### src/rtl/ssd_pkg.sv
// ssd_pkg: shared types, segment constants and BCD sizing for the multiplexed seven-segment display.
package ssd_pkg;
  typedef enum logic [1:0] {IDLE, CONV, DONE} state_t;
  // What a display position shows: a decoded digit, or one of the fixed glyphs.
  typedef enum logic [1:0] {G_DIG, G_BLANK, G_MINUS, G_E} glyph_t;
  localparam logic [6:0] SEG_BLANK = 7'b1111111;
  localparam logic [6:0] SEG_MINUS = 7'b0111111;
  localparam logic [6:0] SEG_E     = 7'b0000110;
  // BCD digits needed for a w-bit magnitude, plus one spare.
  function automatic int nbcd(input int w);
    return (3 * w + 9) / 10 + 1;
  endfunction
endpackage

### src/rtl/ssd_seg_decode.sv
// ssd_seg_decode: 4-bit digit to active-low {g,f,e,d,c,b,a} pattern, hex glyphs A-F included.
//   digit : input digit 0..15
//   seg   : active-low segment pattern
module ssd_seg_decode (
  input  logic [3:0] digit,
  output logic [6:0] seg
);
  localparam logic [6:0] LUT [16] = '{
    7'b1000000, 7'b1111001, 7'b0100100, 7'b0110000,
    7'b0011001, 7'b0010010, 7'b0000010, 7'b1111000,
    7'b0000000, 7'b0010000, 7'b0001000, 7'b0000011,
    7'b1000110, 7'b0100001, 7'b0000110, 7'b0001110
  };
  assign seg = LUT[digit];
endmodule

### src/rtl/ssd_mux_display.sv
// ssd_mux_display: scanned seven-segment display of a hex or signed-decimal value.
//   clk_500  : scan and conversion clock
//   rst      : asynchronous active-high reset
//   in_valid/in_ready/in_value/in_dec : value handshake; in_dec=1 decimal, 0 hex
//   an       : active-low one-hot anode select
//   ca       : active-low cathodes {g,f,e,d,c,b,a}
//   overflow : last decimal value did not fit
// Optional: define SSD_BLANK_LZ_EN to blank leading zeros in decimal mode.
module ssd_mux_display
  import ssd_pkg::*;
#(
  parameter int DIGITS  = 4,
  parameter int VALUE_W = 32
) (
  input  logic               clk_500,
  input  logic               rst,
  input  logic               in_valid,
  output logic               in_ready,
  input  logic [VALUE_W-1:0] in_value,
  input  logic               in_dec,
  output logic [DIGITS-1:0]  an,
  output logic [6:0]         ca,
  output logic               overflow
);
  localparam int NBCD = nbcd(VALUE_W);
  // BCD register is at least DIGITS wide so every display position has a source digit.
  localparam int NB = NBCD > DIGITS ? NBCD : DIGITS;
  localparam int HW = VALUE_W > 4 * DIGITS ? VALUE_W : 4 * DIGITS;
  localparam int CW = $clog2(VALUE_W);
  localparam int PW = $clog2(DIGITS);

  state_t            state, state_n;
  logic [VALUE_W:0]  mag;
  logic [4*NB-1:0]   bcd, bcd_adj;
  logic [CW-1:0]     cnt;
  logic              neg;
  logic [PW-1:0]     pos;
  glyph_t            kind [DIGITS];
  glyph_t            kind_n [DIGITS];
  logic [3:0]        val [DIGITS];
  logic [3:0]        val_n [DIGITS];
  logic              overflow_n;
  logic [6:0]        seg;
  logic [HW-1:0]     hex_src;
  logic              accept;
  int                avail;
  logic              unused_ok;
`ifdef SSD_BLANK_LZ_EN
  int                msd;
`endif

  assign accept    = in_valid && in_ready;
  assign hex_src   = HW'(in_value);
  assign avail     = neg ? DIGITS - 1 : DIGITS;
  // The top adjusted BCD bit shifts out and mag's extra bit only holds the sign-safe width.
  assign unused_ok = &{1'b0, bcd_adj[4*NB-1], mag[VALUE_W], hex_src};

  always_ff @(posedge clk_500 or posedge rst)
    if (rst) state <= IDLE;
    else state <= state_n;

  always_comb begin
    in_ready = state == IDLE;
    state_n  = state == IDLE ? (accept && in_dec ? CONV : IDLE)
             : state == CONV ? (cnt == CW'(VALUE_W - 1) ? DONE : CONV)
             : IDLE;
  end

  always_comb begin
    bcd_adj = '0;
    for (int i = 0; i < NB; i++)
      bcd_adj[4*i+:4] = bcd[4*i+:4] >= 4'd5 ? bcd[4*i+:4] + 4'd3 : bcd[4*i+:4];
  end

  // Magnitude is negated at VALUE_W+1 bits so the most negative input converts correctly.
  always_ff @(posedge clk_500 or posedge rst)
    if (rst) begin
      mag <= '0;
      bcd <= '0;
      cnt <= '0;
      neg <= 1'b0;
    end else if (state == IDLE && accept && in_dec) begin
      neg <= in_value[VALUE_W-1];
      mag <= in_value[VALUE_W-1] ? -{in_value[VALUE_W-1], in_value} : {1'b0, in_value};
      bcd <= '0;
      cnt <= '0;
    end else if (state == CONV) begin
      bcd <= {bcd_adj[4*NB-2:0], mag[VALUE_W-1]};
      mag <= mag << 1;
      cnt <= cnt + 1'b1;
    end

  always_comb begin
    overflow_n = 1'b0;
`ifdef SSD_BLANK_LZ_EN
    msd = 0;
`endif
    for (int i = 0; i < NB; i++) begin
      overflow_n = overflow_n | (i >= avail && bcd[4*i+:4] != 4'd0);
`ifdef SSD_BLANK_LZ_EN
      msd = (i < avail && bcd[4*i+:4] != 4'd0) ? i : msd;
`endif
    end
    for (int i = 0; i < DIGITS; i++) begin
      val_n[i] = bcd[4*i+:4];
`ifdef SSD_BLANK_LZ_EN
      kind_n[i] = overflow_n ? G_E : (neg && i == msd + 1) ? G_MINUS : (i > msd) ? G_BLANK : G_DIG;
`else
      kind_n[i] = overflow_n ? G_E : (neg && i == DIGITS - 1) ? G_MINUS : G_DIG;
`endif
    end
  end

  always_ff @(posedge clk_500 or posedge rst)
    if (rst) begin
      overflow <= 1'b0;
      for (int i = 0; i < DIGITS; i++) begin
        kind[i] <= G_DIG;
        val[i]  <= 4'd0;
      end
    end else if (state == IDLE && accept && !in_dec) begin
      overflow <= 1'b0;
      for (int i = 0; i < DIGITS; i++) begin
        kind[i] <= G_DIG;
        val[i]  <= hex_src[4*i+:4];
      end
    end else if (state == DONE) begin
      overflow <= overflow_n;
      for (int i = 0; i < DIGITS; i++) begin
        kind[i] <= kind_n[i];
        val[i]  <= val_n[i];
      end
    end

  always_ff @(posedge clk_500 or posedge rst)
    if (rst) pos <= '0;
    else pos <= pos == PW'(DIGITS - 1) ? '0 : pos + 1'b1;

  assign an = ~(DIGITS'(1) << pos);

  ssd_seg_decode u_dec (
    .digit(val[pos]),
    .seg  (seg)
  );

  assign ca = kind[pos] == G_DIG   ? seg
            : kind[pos] == G_BLANK ? SEG_BLANK
            : kind[pos] == G_MINUS ? SEG_MINUS
            : SEG_E;
endmodule

### config.mk
export PLATFORM = ihp-sg13g2
export DESIGN_NAME = ssd_mux_display
export DESIGN_NICKNAME = d
export VERILOG_FILES = /design/src/rtl/ssd_pkg.sv /design/src/rtl/ssd_seg_decode.sv /design/src/rtl/ssd_mux_display.sv
export SDC_FILE = /design/constraint.sdc
export NUM_CORES = 1
export LEC_CHECK = 0
export BUFFER_PORTS_ARGS = -buffer_cell sg13g2_buf_2
export CAP_MARGIN = 10
export CORE_MARGIN = 25
export CORE_UTILIZATION = 60
export DETAILED_ROUTE_END_ITERATION = 7
export HOLD_SLACK_MARGIN = 0.05
export PLACE_DENSITY = 0.81
export SLEW_MARGIN = 25
export SYNTH_ARGS = -nofsm -noshare
export SYNTH_HDL_FRONTEND = slang
export SYNTH_SLANG_ARGS = --single-unit
### constraint.sdc
create_clock -name clk_500 -period 3 [get_ports clk_500]
set_input_delay 0.6 -clock clk_500 [delete_from_list [all_inputs] [get_ports clk_500]]
set_output_delay 0.6 -clock clk_500 [all_outputs]
set_load 0.1 [all_outputs]
Word-level counts from Yosys, hierarchy flattened
Memories as Yosys holds them, arrays and structs flattened.
Cells that the tools add are included.
{"block": "totals", "register_bits": 111, "mem_bits_ro": 112, "inputBits": 36, "output_inout_bits": 13, "wordCells": 150, "mem_count": 1}
{"memory": "(name not given)", "words": 16, "word_bits": 7, "rd": 1, "rd_ports_with_merged_regs": 0, "wr": 0, "line": "ssd_seg_decode.sv:14", "text": "assign seg = LUT[digit];"}
{"block": "classes", "n_addsub": 14, "magnitude_cmp": 24, "n_eq_ne": 6, "shift": 1, "mux": 44, "n_bitwise": 13, "n_reduce_logical": 32}
{"op": "$mux W32", "n": 3}
{"op": "$mux W44", "n": 2}
{"op": "$mux W4", "n": 12}
{"op": "$ge A4 B3 Y1 const B", "n": 11}
{"op": "$reduce_bool A4 Y1", "n": 11}
{"op": "$add A4 B2 Y4 const B", "n": 10}
{"op": "$mux W16", "n": 2}
{"op": "$neg A32 Y32", "n": 1}
{"op": "$mux W7", "n": 4}
{"op": "$mux W2", "n": 9}
{"op": "$logic_and A1 B1 Y1", "n": 16}
{"op": "$mux W8", "n": 2}
{"op": "$ge A3 B3 Y1 const A", "n": 4}
{"op": "$ge A4 B3 Y1 const A", "n": 3}
{"op": "$mux W5", "n": 2}
{"op": "$or A1 B1 Y1", "n": 10}
{"op": "$bmux W4 S2", "n": 1}
{"op": "$eq A2 B2 Y1 const B", "n": 3}
{"op": "$ge A1 B3 Y1 const A", "n": 2}
{"op": "$ge A2 B3 Y1 const A", "n": 2}
{"op": "$mux W3", "n": 2}
{"op": "$mux W6", "n": 1}
{"op": "$add A5 B1 Y5 const B", "n": 1}
{"op": "$eq A5 B5 Y1 const B", "n": 1}
{"op": "14 further kinds", "n": 19}

Longest topological paths before layout
Gate-level depths: netlist of run 1.
{"block": "logic_depth", "ltp_word": 16, "mapped_depth": 8, "ltp_nobuf": 5}

Hierarchy
From an unflattened synthesis of run 1, not the netlist that was laid out.
{"block": "unflattened", "cells_unflattened": 763, "hier_area_um2": 11423.9}
{"module": "ssd_mux_display", "instances": 1, "cells_per_inst": 729, "area_per_inst_um2": 11075.7}
{"module": "ssd_seg_decode", "instances": 1, "cells_per_inst": 34, "area_per_inst_um2": 348.2}

Worst setup path before layout of run 1
Ideal clock, no wire load.
{"block": "synth_path", "kind": "register -> output", "startpoint": "register pos[0]", "endpoint": "output ca[6]", "arrival_time_ns": 1.915, "required_ns": 2.400, "path_slack_ns": 0.485, "path_stages_with_launch": 7, "n_path_buf": 2, "path_cell_list": "dfrbpq_1 > buf_1 > mux4_1 > buf_1 > nor2_1 > a21oi_1 > a221oi_1"}
{"block": "synth_via", "elab_chain_cells": 9}
{"item": "start, declared", "line": "ssd_mux_display.sv:37", "text": "logic [PW-1:0] pos;"}
{"item": "start signal, assigned", "line": "ssd_mux_display.sv:137", "text": "else pos <= pos == PW'(DIGITS - 1) ? '0 : pos + 1'b1;"}
{"item": "$not A2 Y3 (implied by the code) (*)", "line": "ssd_mux_display.sv:142, ssd_mux_display.sv:146, ssd_mux_display.sv:147"}
{"item": "$bmux W4 S2", "line": "ssd_mux_display.sv:142", "text": ".digit(val[pos]),"}
{"item": "$mux W4 (implied by the code) (2 in a row)", "line": "ssd_mux_display.sv:142"}
{"item": "$not A4 Y5 (implied by the code)", "line": "ssd_seg_decode.sv:14"}
{"item": "$mem_v2 Z16 W7"}
{"item": "$mux W7 (implied by the code) (2 in a row)", "line": "ssd_seg_decode.sv:14"}
{"item": "$mux W7 (*)", "line": "ssd_mux_display.sv:146", "text": "assign ca = kind[pos] == G_DIG ? seg"}
{"item": "end, declared", "line": "ssd_mux_display.sv:22", "text": "output logic [6:0] ca,"}
Every way passes the cells marked *; elsewhere a longest branch is shown, timed or not. The select of a mux whose other input is x is not followed.

Worst setup path after layout of run 1
{"block": "layout_path", "startpoint": "register pos[1]", "endpoint": "output ca[0]"}
{"block": "layout_via", "elab_chain_cells": 9}
{"item": "$not A2 Y3 (implied by the code) (*)"}
{"item": "$bmux W4 S2", "line": "ssd_mux_display.sv:142"}
{"item": "$mux W4 (implied by the code) (2 in a row)", "line": "ssd_mux_display.sv:142"}
{"item": "$not A4 Y5 (implied by the code)", "line": "ssd_seg_decode.sv:14"}
{"item": "$mem_v2 Z16 W7"}
{"item": "$mux W7 (implied by the code) (2 in a row)", "line": "ssd_seg_decode.sv:14"}
{"item": "$mux W7 (*)", "line": "ssd_mux_display.sv:146"}
Marks and branches as above.

==> summary.txt, run 1 <==
Worst setup path
  • Levels on crit path: 7
  • Reg2reg end: bcd[18]
  • Worst r2r src: state[0]
  • Worst-path cell chain: mux4_1 > buf_1 > and2_1 > nor2b_1 > a221oi_1 > o21ai_1 > buf_2
  • Crit end category: primary output
  • Cell family with most CP delay: buffers and inverters
  • Cells on worst reg2reg path: 8
  • CP endpoint: ca[0]
  • Crit path buf inv count: 2
  • Crit Path Category: reg -> out
  • Reg2Reg Setup Slack: between 1000 and 1500 ps
  • CP max stage delay: roughly 310 ps
  • CP max-delay cell: dfrbpq_1
  • Worst EP required: between 2000 and 2500 ps
  • CP arrival: between 1500 and 2000 ps
  • Worst Setup SP: pos[1]
  • Crit start category: register
  • Max Fanout on Critical Path: 8

Synth
  • Post-Syn Nets: just under 800
  • Post-synthesis instance total: about 750
  • Number of synthesized register bits: roughly 100
  • Seq/Total Area, Yosys: about 45%
  • Most frequently used flop master after synthesis: dfrbpq_1
  • Synth Cell Area: between 10000 and 15000 um^2
  • Yosys warns: 1
  • Syn avg cell area: 15.00 um^2
  • Synth cell types: 32

Route
  • Vias/cell: 6.919
  • Pre-antenna DRT Iters: 5
  • DRC Markers: 0
  • Overall routed net length: ~22000 um
  • Initial drt markers: ~450
  • DR WL/cell: roughly 26 um
  • ANT nets after route: 0
  • Vias: between 5000 and 6000

STA
  • Final Hold Viols: 0
  • Clk_skew: roughly 6.5 ps
  • Slew Viols, Final: 0
  • Worst slew margin: a little over four fifths
  • Setup Viol. Count Final: 0
  • Final period util: 79.67%
  • Setup TNS: 0 ps
  • RSZ-0062 raised after global routing: false
  • Tmin final: approximately 2400 ps
  • Max-fanout violation count: 1
  • Least-Margin Pin Slew: a little under 400 ps
  • Max Freq: about 0.42 GHz

Floorplan
  • Initial core utilization: between 60 and 70%
  • Cell Rows: 35
  • # IOs: 49
  • Die height: between 150 and 200 um
  • Die W: between 150 and 200 um
  • Core Footprint: between 15000 and 20000 um^2
  • N_taps: 0
  • Die Area: between 30000 and 40000 um^2

Clock network
  • Clock buffer depth: 2
  • H-tree level count: 4
  • CTS Buf Count: 17
  • Clock Pin Slew Worst Setup and Hold Paths: 40 ps
  • Sink Count: 104
  • Clock tree root buffer cell: buf_4
  • PostCTS Resize Cnt: 0
  • Worst-Skew Late Latency: between 300 and 400 ps
  • Cts hold-fix bufs: 0
  • CTS tree: done
  • Setup bufs post-CTS: 0

Power and ir drop
  • P_int: 3.788 mW
  • Power Dens Cells: between 400 and 500 nW/um^2
  • Power share of the combinational group: roughly 33%
  • Reg power frac: between 50 and 60%
  • P_leak: 439.3 nW
  • P_sw: between 1.5 and 2 mW
  • Clock power share: between 10% and 20%
  • Peak supply drop: about 5.6 mV
  • Net Sw Frac: between 30% and 40%

Outcome
  • Failing checks: max-fanout violations
  • Status: complete, but fails checks

Cells and area
  • Filler-free cell count of the finished design: 836
  • Most frequent cells in the layout: 111 x nand2_1, 104 x dfrbpq_1, 92 x o21ai_1
  • Area delta synth->final: 8.035%
  • Finished Core Util: 67.53%
  • Fin nets: between 800 and 900
  • Finished layout cell area: approximately 12000 um^2
  • Number of diodes: 0
  • Most common cell after layout, fill and taps aside: nand2_1
  • Share of post-route cells with drive strength above 1: 8.254%
  • FILL cells: between 800 and 900

Place
  • PortBufs: 48
  • Dpl cells: a little over 800
  • Post-DP Area: 11790 um^2
  • Post-DP HPWL: roughly 17000 um
  • Placer Congestion: roughly 0.50

GRT
  • GRT Total Usage: approximately 8.3%
  • First-pass GRT wire length: approximately 35000 um
  • Largest net degree at the start of global routing: 17
  • Antenna violations before repair: 0
  • Number of global-route vias before repair: 5525
  • Grt ovf: 0

Run
  • Max cap viols: 0

Min path
  • Hold Crit Class: reg -> reg
==> sequential cells by signal, summed over array words and instances (netlist names) <==
name   cells
state      2
kind       2
neg        1
pos        2
val       16
cnt        5
bcd       44
mag       32
==> metal layers <==
metal | wire (um) | vias to the layer above | global-route usage [%]
Metal1 | - | 2869 | -
Metal2 | 11260 | 2691 | 21.19
Metal3 | 9425 | 221 | 12.43
Metal4 | 1212 | 3 | 0.4706
Metal5 | 22 | - | 0
==> stage by stage <==
stage	hold slack, ps	worst slack, ps	power [mW]
floorplan	260.2	403.7	4.405
global placement	279.5	923.5	4.763
detailed placement	280.9	857.3	4.867
CTS	291.1	587.3	5.623
global route	305.0	450.0	5.926
finish	291.0	609.9	5.627
==> cells by family (layout without fill, tap and decap cells) <==
kind of cell	count (synthesis)	count (layout)	share of synthesized area, %
multiplexers	29	29	5.358
AO/OA/AOI/OAI	168	168	14.57
buffers and inverters	88	170	5.518
AND/OR/NAND/NOR	332	332	25.28
XOR/XNOR	33	33	4.235
flip-flops	104	104	45.04
==> how the worst min path moves through the flow <==
stage                     startpoint  endpoint  cells past startpoint
final                         val[7]    val[7]                      2
after global routing          val[7]    val[7]                      2
after CTS                     val[7]    val[7]                      2
after detailed placement      val[7]    val[7]                      2
after global placement        val[7]    val[7]                      2
after floorplan               mag[1]    mag[1]                      2
==> cell usage after synthesis, types with 12 or more instances <==
| cell type | number | area, um^2 |
|---|---|---|
| dfrbpq_1 | 104 | 5095 |
| xor2_1 | 25 | 362.9 |
| nand4_1 | 12 | 130.6 |
| mux2_1 | 25 | 453.6 |
| nand3_1 | 39 | 353.8 |
| nor3_1 | 37 | 335.7 |
| or2_1 | 16 | 145.2 |
| a21oi_1 | 25 | 226.8 |
| inv_1 | 24 | 130.6 |
| o21ai_1 | 92 | 834.6 |
| nor2_1 | 62 | 450.0 |
| buf_1 | 59 | 428.2 |
| nand2_1 | 111 | 805.6 |
| a22oi_1 | 41 | 444.8 |
==> power by group through the flow <==
stage / clock network [mW] / registers (mW) / logic, mW
6_report: 0.751 / 3.02 / 1.86
5_1_grt: 0.815 / 3.07 / 2.04
4_1_cts: 0.763 / 3.01 / 1.85
2_1_floorplan: 0 / 2.90 / 1.50
3_5_place_dp: 0 / 3.03 / 1.83
3_3_place_gp: 0 / 3.00 / 1.76
==> worst min-delay path, cell delays in order, from the launching register on <==
cell and delay (ps):
dfrbpq_1 180, nand2_1 30, nand2_1 40
==> layout make-up <==
class	instances	area (um^2)	area share, %
sequential	104	5095	41.69
timing repair buffer	121	967.1	7.913
clock buffer	17	391.9	3.207
inverter	24	130.6	1.069
clock inverter	8	43.55	0.3563
multi-input combinational	562	5594	45.77
Note: power is estimated with default switching activity, not from simulation.
==> run 2, diff against run 1 <==
Clock period 3 ns to 2.5 ns, I/O delays scaled along.
==> run 2 against run 1 <==
Net effect: the run still ends with max-fanout violations unresolved; core utilization grew 0.090 points; first-iteration DRC count shrank 1.8%; critical path depth unchanged; clock power grew 21%; combinational power is 20% higher; design area grew 0.13%; sequential share of layout area down 0.056 points; non-clock buffer count rose by 2; via count is 1.6% lower; critical path type unchanged.
==> summary.txt, run 2 (same netlist as run 1, synthesis figures left out) <==
Worst setup path
  • CP endpoint: ca[1]
  • Cells on worst reg2reg path: 8
  • CP arrival: roughly 1800 ps
  • Crit start category: register
  • Worst EP required: 2000 ps
  • Max Fanout on Critical Path: 8
  • Reg2reg end: mag[17]
  • Worst Setup SP: pos[1]
  • Crit Path Category: reg -> out
  • Reg2Reg Setup Slack: slightly below 900 ps
  • Crit end category: primary output
  • Worst r2r src: state[0]

STA
  • Slew Viols, Final: 0
  • Final period util: approximately 90%
  • Worst slew margin: between 80% and 90%
  • Tmin final: 2259 ps
  • Clk_skew: around 5.3 ps
  • Least-Margin Pin Slew: around 400 ps
  • RSZ-0062 raised after global routing: false
  • Max Freq: ~0.44 GHz
  • Setup TNS: 0 ps
  • Final Hold Viols: 0
  • Final worst slack: 240.8 ps
  • Setup Viol. Count Final: 0
  • Max-fanout violation count: 1

Power and ir drop
  • Peak supply drop: about 14 mV
  • P_leak: between 400 and 500 nW
  • Power Dens Cells: approximately 550 nW/um^2
  • Final Total Pwr: ~6.8 mW

Clock network
  • Clock Pin Slew Worst Setup and Hold Paths: roughly 40 ps
  • Sink Count: between 100 and 150
  • Cts hold-fix bufs: 0
  • Setup bufs post-CTS: 0
  • Clock tree root buffer cell: buf_4
  • Clock buffer depth: 2
  • CTS Buf Count: 17
  • Worst-Skew Late Latency: about 340 ps
  • PostCTS Resize Cnt: 0
  • CTS tree: done
  • H-tree level count: 4

Cells and area
  • Number of diodes: 0
  • Area delta synth->final: 8.179%
  • Fin nets: 868
  • FILL cells: 900
  • Max reg flops: 44
  • Most frequent cells in the layout: 111 x nand2_1, 104 x dfrbpq_1, 92 x o21ai_1
  • Most common cell after layout, fill and taps aside: nand2_1
  • Largest Register: bcd
  • Share of post-route cells with drive strength above 1: ~8.4%
  • Largest regs: bcd: 44 flops, mag: 32 flops, val: 16 flops

Floorplan
  • Die Area: ~35000 um^2
  • Die height: about 190 um
  • Die W: ~190 um
  • N_taps: 0
  • # IOs: 49
  • Cell Rows: 35
  • Initial core utilization: between 60% and 70%
  • Core Footprint: 18100 um^2

Route
  • ANT nets after route: 0
  • Initial drt markers: 444
  • Vias/cell: around 6.8
  • DR WL/cell: 25.83 um
  • Overall routed net length: between 20000 and 25000 um
  • DRC Markers: 0
  • Pre-antenna DRT Iters: 4
  • Vias: approximately 5700

Place
  • Post-DP HPWL: 16950 um
  • Placer Congestion: between 0.5 and 0.6
  • PortBufs: between 40 and 50
  • Pre-CTS setup slack: ~530 ps

GRT
  • Antenna violations before repair: 0
  • GRT Total Usage: roughly 8.2%
  • First-pass GRT wire length: 35240 um
  • Number of global-route vias before repair: between 5000 and 6000
  • Largest net degree at the start of global routing: 17
  • Grt ovf: 0

Run
  • Max cap viols: 0

Outcome
  • Failing checks: max-fanout violations
  • Status: complete, but fails checks

Min path
  • Hold Crit Class: reg -> reg
## run 2: cell count changes in the layout (fill, tap and decap cells not counted)
cell / before / now
buf_1: 72 / 73
buf_2: 49 / 50
## run 2: worst min path at each step
stage	from	endpoint	cells after the start
3_3_place_gp	val[4]	val[4]	2
2_1_floorplan	mag[1]	mag[1]	2
6_report	val[6]	val[6]	2
5_1_grt	val[6]	val[6]	2
3_5_place_dp	val[6]	val[6]	2
4_1_cts	val[6]	val[6]	2
## run 2: per-layer routing
metal / routed length (um) / global-route usage (%) / share of wire, % / vias to the layer above
Metal5: 0 / 0 / 0 / -
Metal4: 976 / 0.08670 / 4.5 / 0
Metal3: 9321 / 12.39 / 43 / 177
Metal1: - / - / - / 2877
Metal2: 11350 / 21.30 / 52 / 2640
## run 2: cell type report
class	instances	area (um^2)	area share [%]
Clock buffer	17	391.9	3.202
Clock inverter	8	43.55	0.3558
Inverter	24	130.6	1.067
Multi-Input combinational cell	562	5594	45.71
Sequential cell	104	5095	41.63
Timing Repair Buffer	123	983.4	8.036
## run 2: worst max-delay path, stage by stage (launching register included)
cell and delay [ps]:
dfrbpq_1 310, mux4_1 290, buf_1 150, nor2_1 170
xnor2_1 110, a221oi_1 140, inv_1 50, buf_2 190
## run 2: per-stage QoR
stage	instance area (um^2)	hold WS, ps	utilization [%]	instances
final	12240	291.0	67.62	838
after global placement	11800	278.1	65.21	813
after global routing	12240	310.5	67.62	838
after floorplan	11310	260.2	-	754
after CTS	12240	291.5	67.62	838
after detailed placement	11800	280.0	65.21	813
## run 2: power by group
group	switching, mW	total [mW]	internal (mW)
clock	0.417	0.910	0.493
combinational	1.39	2.23	0.841
sequential	0.401	3.61	3.21
total	2.20	6.75	4.55
==> run 3, diff against run 2 <==
Settings changed: CAP_MARGIN 10 to 20, PLACE_DENSITY 0.81 to 0.87.
==> run 3 against run 2 <==
Net effect: the flow still finishes with violations (max-fanout violations); worst hold slack gained 1.0 ps; sequential share of layout area is essentially flat; worst setup slack lost 21 ps; non-clock buffer count is the same; first-iteration DRC count grew 30%; critical path depth shrank 1; flip-flop and latch count is the same; via count grew 1.3%; routed wire length grew 2.9%; register-to-register slack gained 70 ps; critical endpoint is now ca[6]; largest cell class unchanged.
==> summary.txt, run 3 (same netlist as run 1, synthesis figures left out) <==
Worst setup path
  • Worst-path cell chain: mux4_1 > buf_1 > nor2_1 > a21oi_1 > a221oi_1 > buf_2
  • Crit end category: primary output
  • CP max stage delay: ~340 ps
  • CP max-delay cell: mux4_1
  • Max Fanout on Critical Path: 8
  • Worst r2r src: state[0]
  • Worst Setup SP: pos[0]
  • Crit Path Category: reg -> out
  • Cell family with most CP delay: buffers and inverters
  • CP arrival: about 1800 ps
  • Worst EP required: 2000 ps
  • Crit path buf inv count: 2
  • Crit start category: register

Min path
  • Hold Startpoint: val[0]
  • Hold Crit Class: reg -> reg

Cells and area
  • Reg area: 5095 um^2
  • Number of diodes: 0
  • Area delta synth->final: 8.163%
  • Largest regs: bcd: 44 flops, mag: 32 flops, val: 16 flops
  • FILL cells: 883
  • Share of post-route cells with drive strength above 1: 8.234%
  • Most frequent cells in the layout: 111 x nand2_1, 104 x dfrbpq_1, 92 x o21ai_1
  • Largest Register: bcd
  • Finished Core Util: between 60 and 70%
  • Footprint of the multi-input gates: between 5000 and 6000 um^2
  • Most common cell after layout, fill and taps aside: nand2_1
  • Filler-free cell count of the finished design: about 840
  • Fin nets: about 870
  • Max reg flops: 44

Floorplan
  • Die height: about 190 um
  • Initial core utilization: between 60 and 70%
  • Die W: between 150 and 200 um
  • Core Footprint: ~18000 um^2
  • # IOs: between 40 and 50
  • Cell Rows: 35
  • N_taps: 0
  • Die Area: 35090 um^2

Outcome
  • Status: complete, but fails checks
  • Failing checks: max-fanout violations

GRT
  • Largest net degree at the start of global routing: 17
  • GRT Total Usage: under 10%
  • Antenna violations before repair: 0
  • Number of global-route vias before repair: around 5600
  • Grt ovf: 0
  • First-pass GRT wire length: roughly 36000 um

Clock network
  • Clock Pin Slew Worst Setup and Hold Paths: roughly 40 ps
  • Clock tree root buffer cell: buf_4
  • H-tree level count: 4
  • Worst-Skew Late Latency: between 300 and 400 ps
  • PostCTS Resize Cnt: 0
  • Clock buffer depth: 2
  • Cts hold-fix bufs: 0
  • Sink Count: around 100
  • CTS tree: done
  • CTS Buf Count: 17
  • Setup bufs post-CTS: 0

Route
  • Vias: 5768
  • Metal4 WL post-DR: 1200 um
  • ANT nets after route: 0
  • Overall routed net length: around 22000 um
  • Metal2 Wirelength: 11810 um
  • DRC Markers: 0
  • Initial drt markers: around 580
  • Routed length on Metal3: about 9000 um
  • Pre-antenna DRT Iters: 5
  • Vias/cell: 6.883
  • DR WL/cell: 26.58 um

STA
  • Least-Margin Pin Slew: 368.8 ps
  • Tmin final: roughly 2300 ps
  • RSZ-0062 raised after global routing: false
  • Worst slew margin: between 80% and 90%
  • Max-fanout violation count: 1
  • Clk_skew: about 6.2 ps
  • Setup TNS: 0 ps
  • Setup Viol. Count Final: 0
  • Slew Viols, Final: 0
  • Max Freq: 0.4385 GHz
  • Final Hold Viols: 0
  • Final period util: approximately nine tenths

Power and ir drop
  • Power Dens Cells: between 500 and 600 nW/um^2
  • P_leak: roughly 430 nW
  • Peak supply drop: between 4 and 5 mV

Place
  • Dpl cells: between 800 and 900
  • Post-DP HPWL: between 15000 and 20000 um
  • Placer Congestion: 0.4838
  • PortBufs: 48

Run
  • Max cap viols: 0
## run 3: worst paths after layout
path | end | slack [ps] | depth (start not counted)
worst max-delay path | ca[6] | 220 | 6
worst min-delay path | val[0] | 290 | 2
worst max register to register | mag[21] | 960 | 8
worst min register to register | val[0] | 290 | 2
max in group asynchronous | state[0] | 1340 | 5
min in group asynchronous | bcd[42] | 490 | 2
## run 3: routing by layer
| metal | track usage, % | share of wire [%] | vias up |
|---|---|---|---|
| Metal2 | 22.73 | 53 | 2650 |
| Metal3 | 12.22 | 42 | 241 |
| Metal5 | 0 | 0.054 | - |
| Metal1 | - | - | 2874 |
| Metal4 | 0.2353 | 5.4 | 3 |
## run 3: final cells by class
class | count | share of cell area (%)
timing repair buffer | 123 | 8.022
multi-input combinational | 562 | 45.71
clock buffer | 17 | 3.203
clock inverter | 8 | 0.3559
inverter | 24 | 1.068
sequential | 104 | 41.64
## run 3: worst reg2reg max path, stage delays in order, from the launching register on
cell and delay, ps:
dfrbpq_1 230, nor2_1 130, and3_1 240, buf_1 200
buf_1 170, buf_1 180, nand4_1 160, nand3_1 80
nor3_1 40
## run 3: stage by stage
stage | hold WS, ps | total power, mW | cell area [um^2] | setup WS [ps]
after floorplan | 260.2 | 5.286 | 11310 | 3.683
after global placement | 276.7 | 5.686 | 11800 | 630.0
after detailed placement | 282.2 | 5.835 | 11800 | 553.3
after CTS | 292.7 | 6.752 | 12240 | 216.8
after global routing | 310.0 | 7.127 | 12240 | 112.1
final | 292.1 | 6.769 | 12240 | 219.8
## run 3: power breakdown
group	switching (mW)	internal, mW
clock network	0.415	0.493
registers	0.395	3.21
logic	1.41	0.838
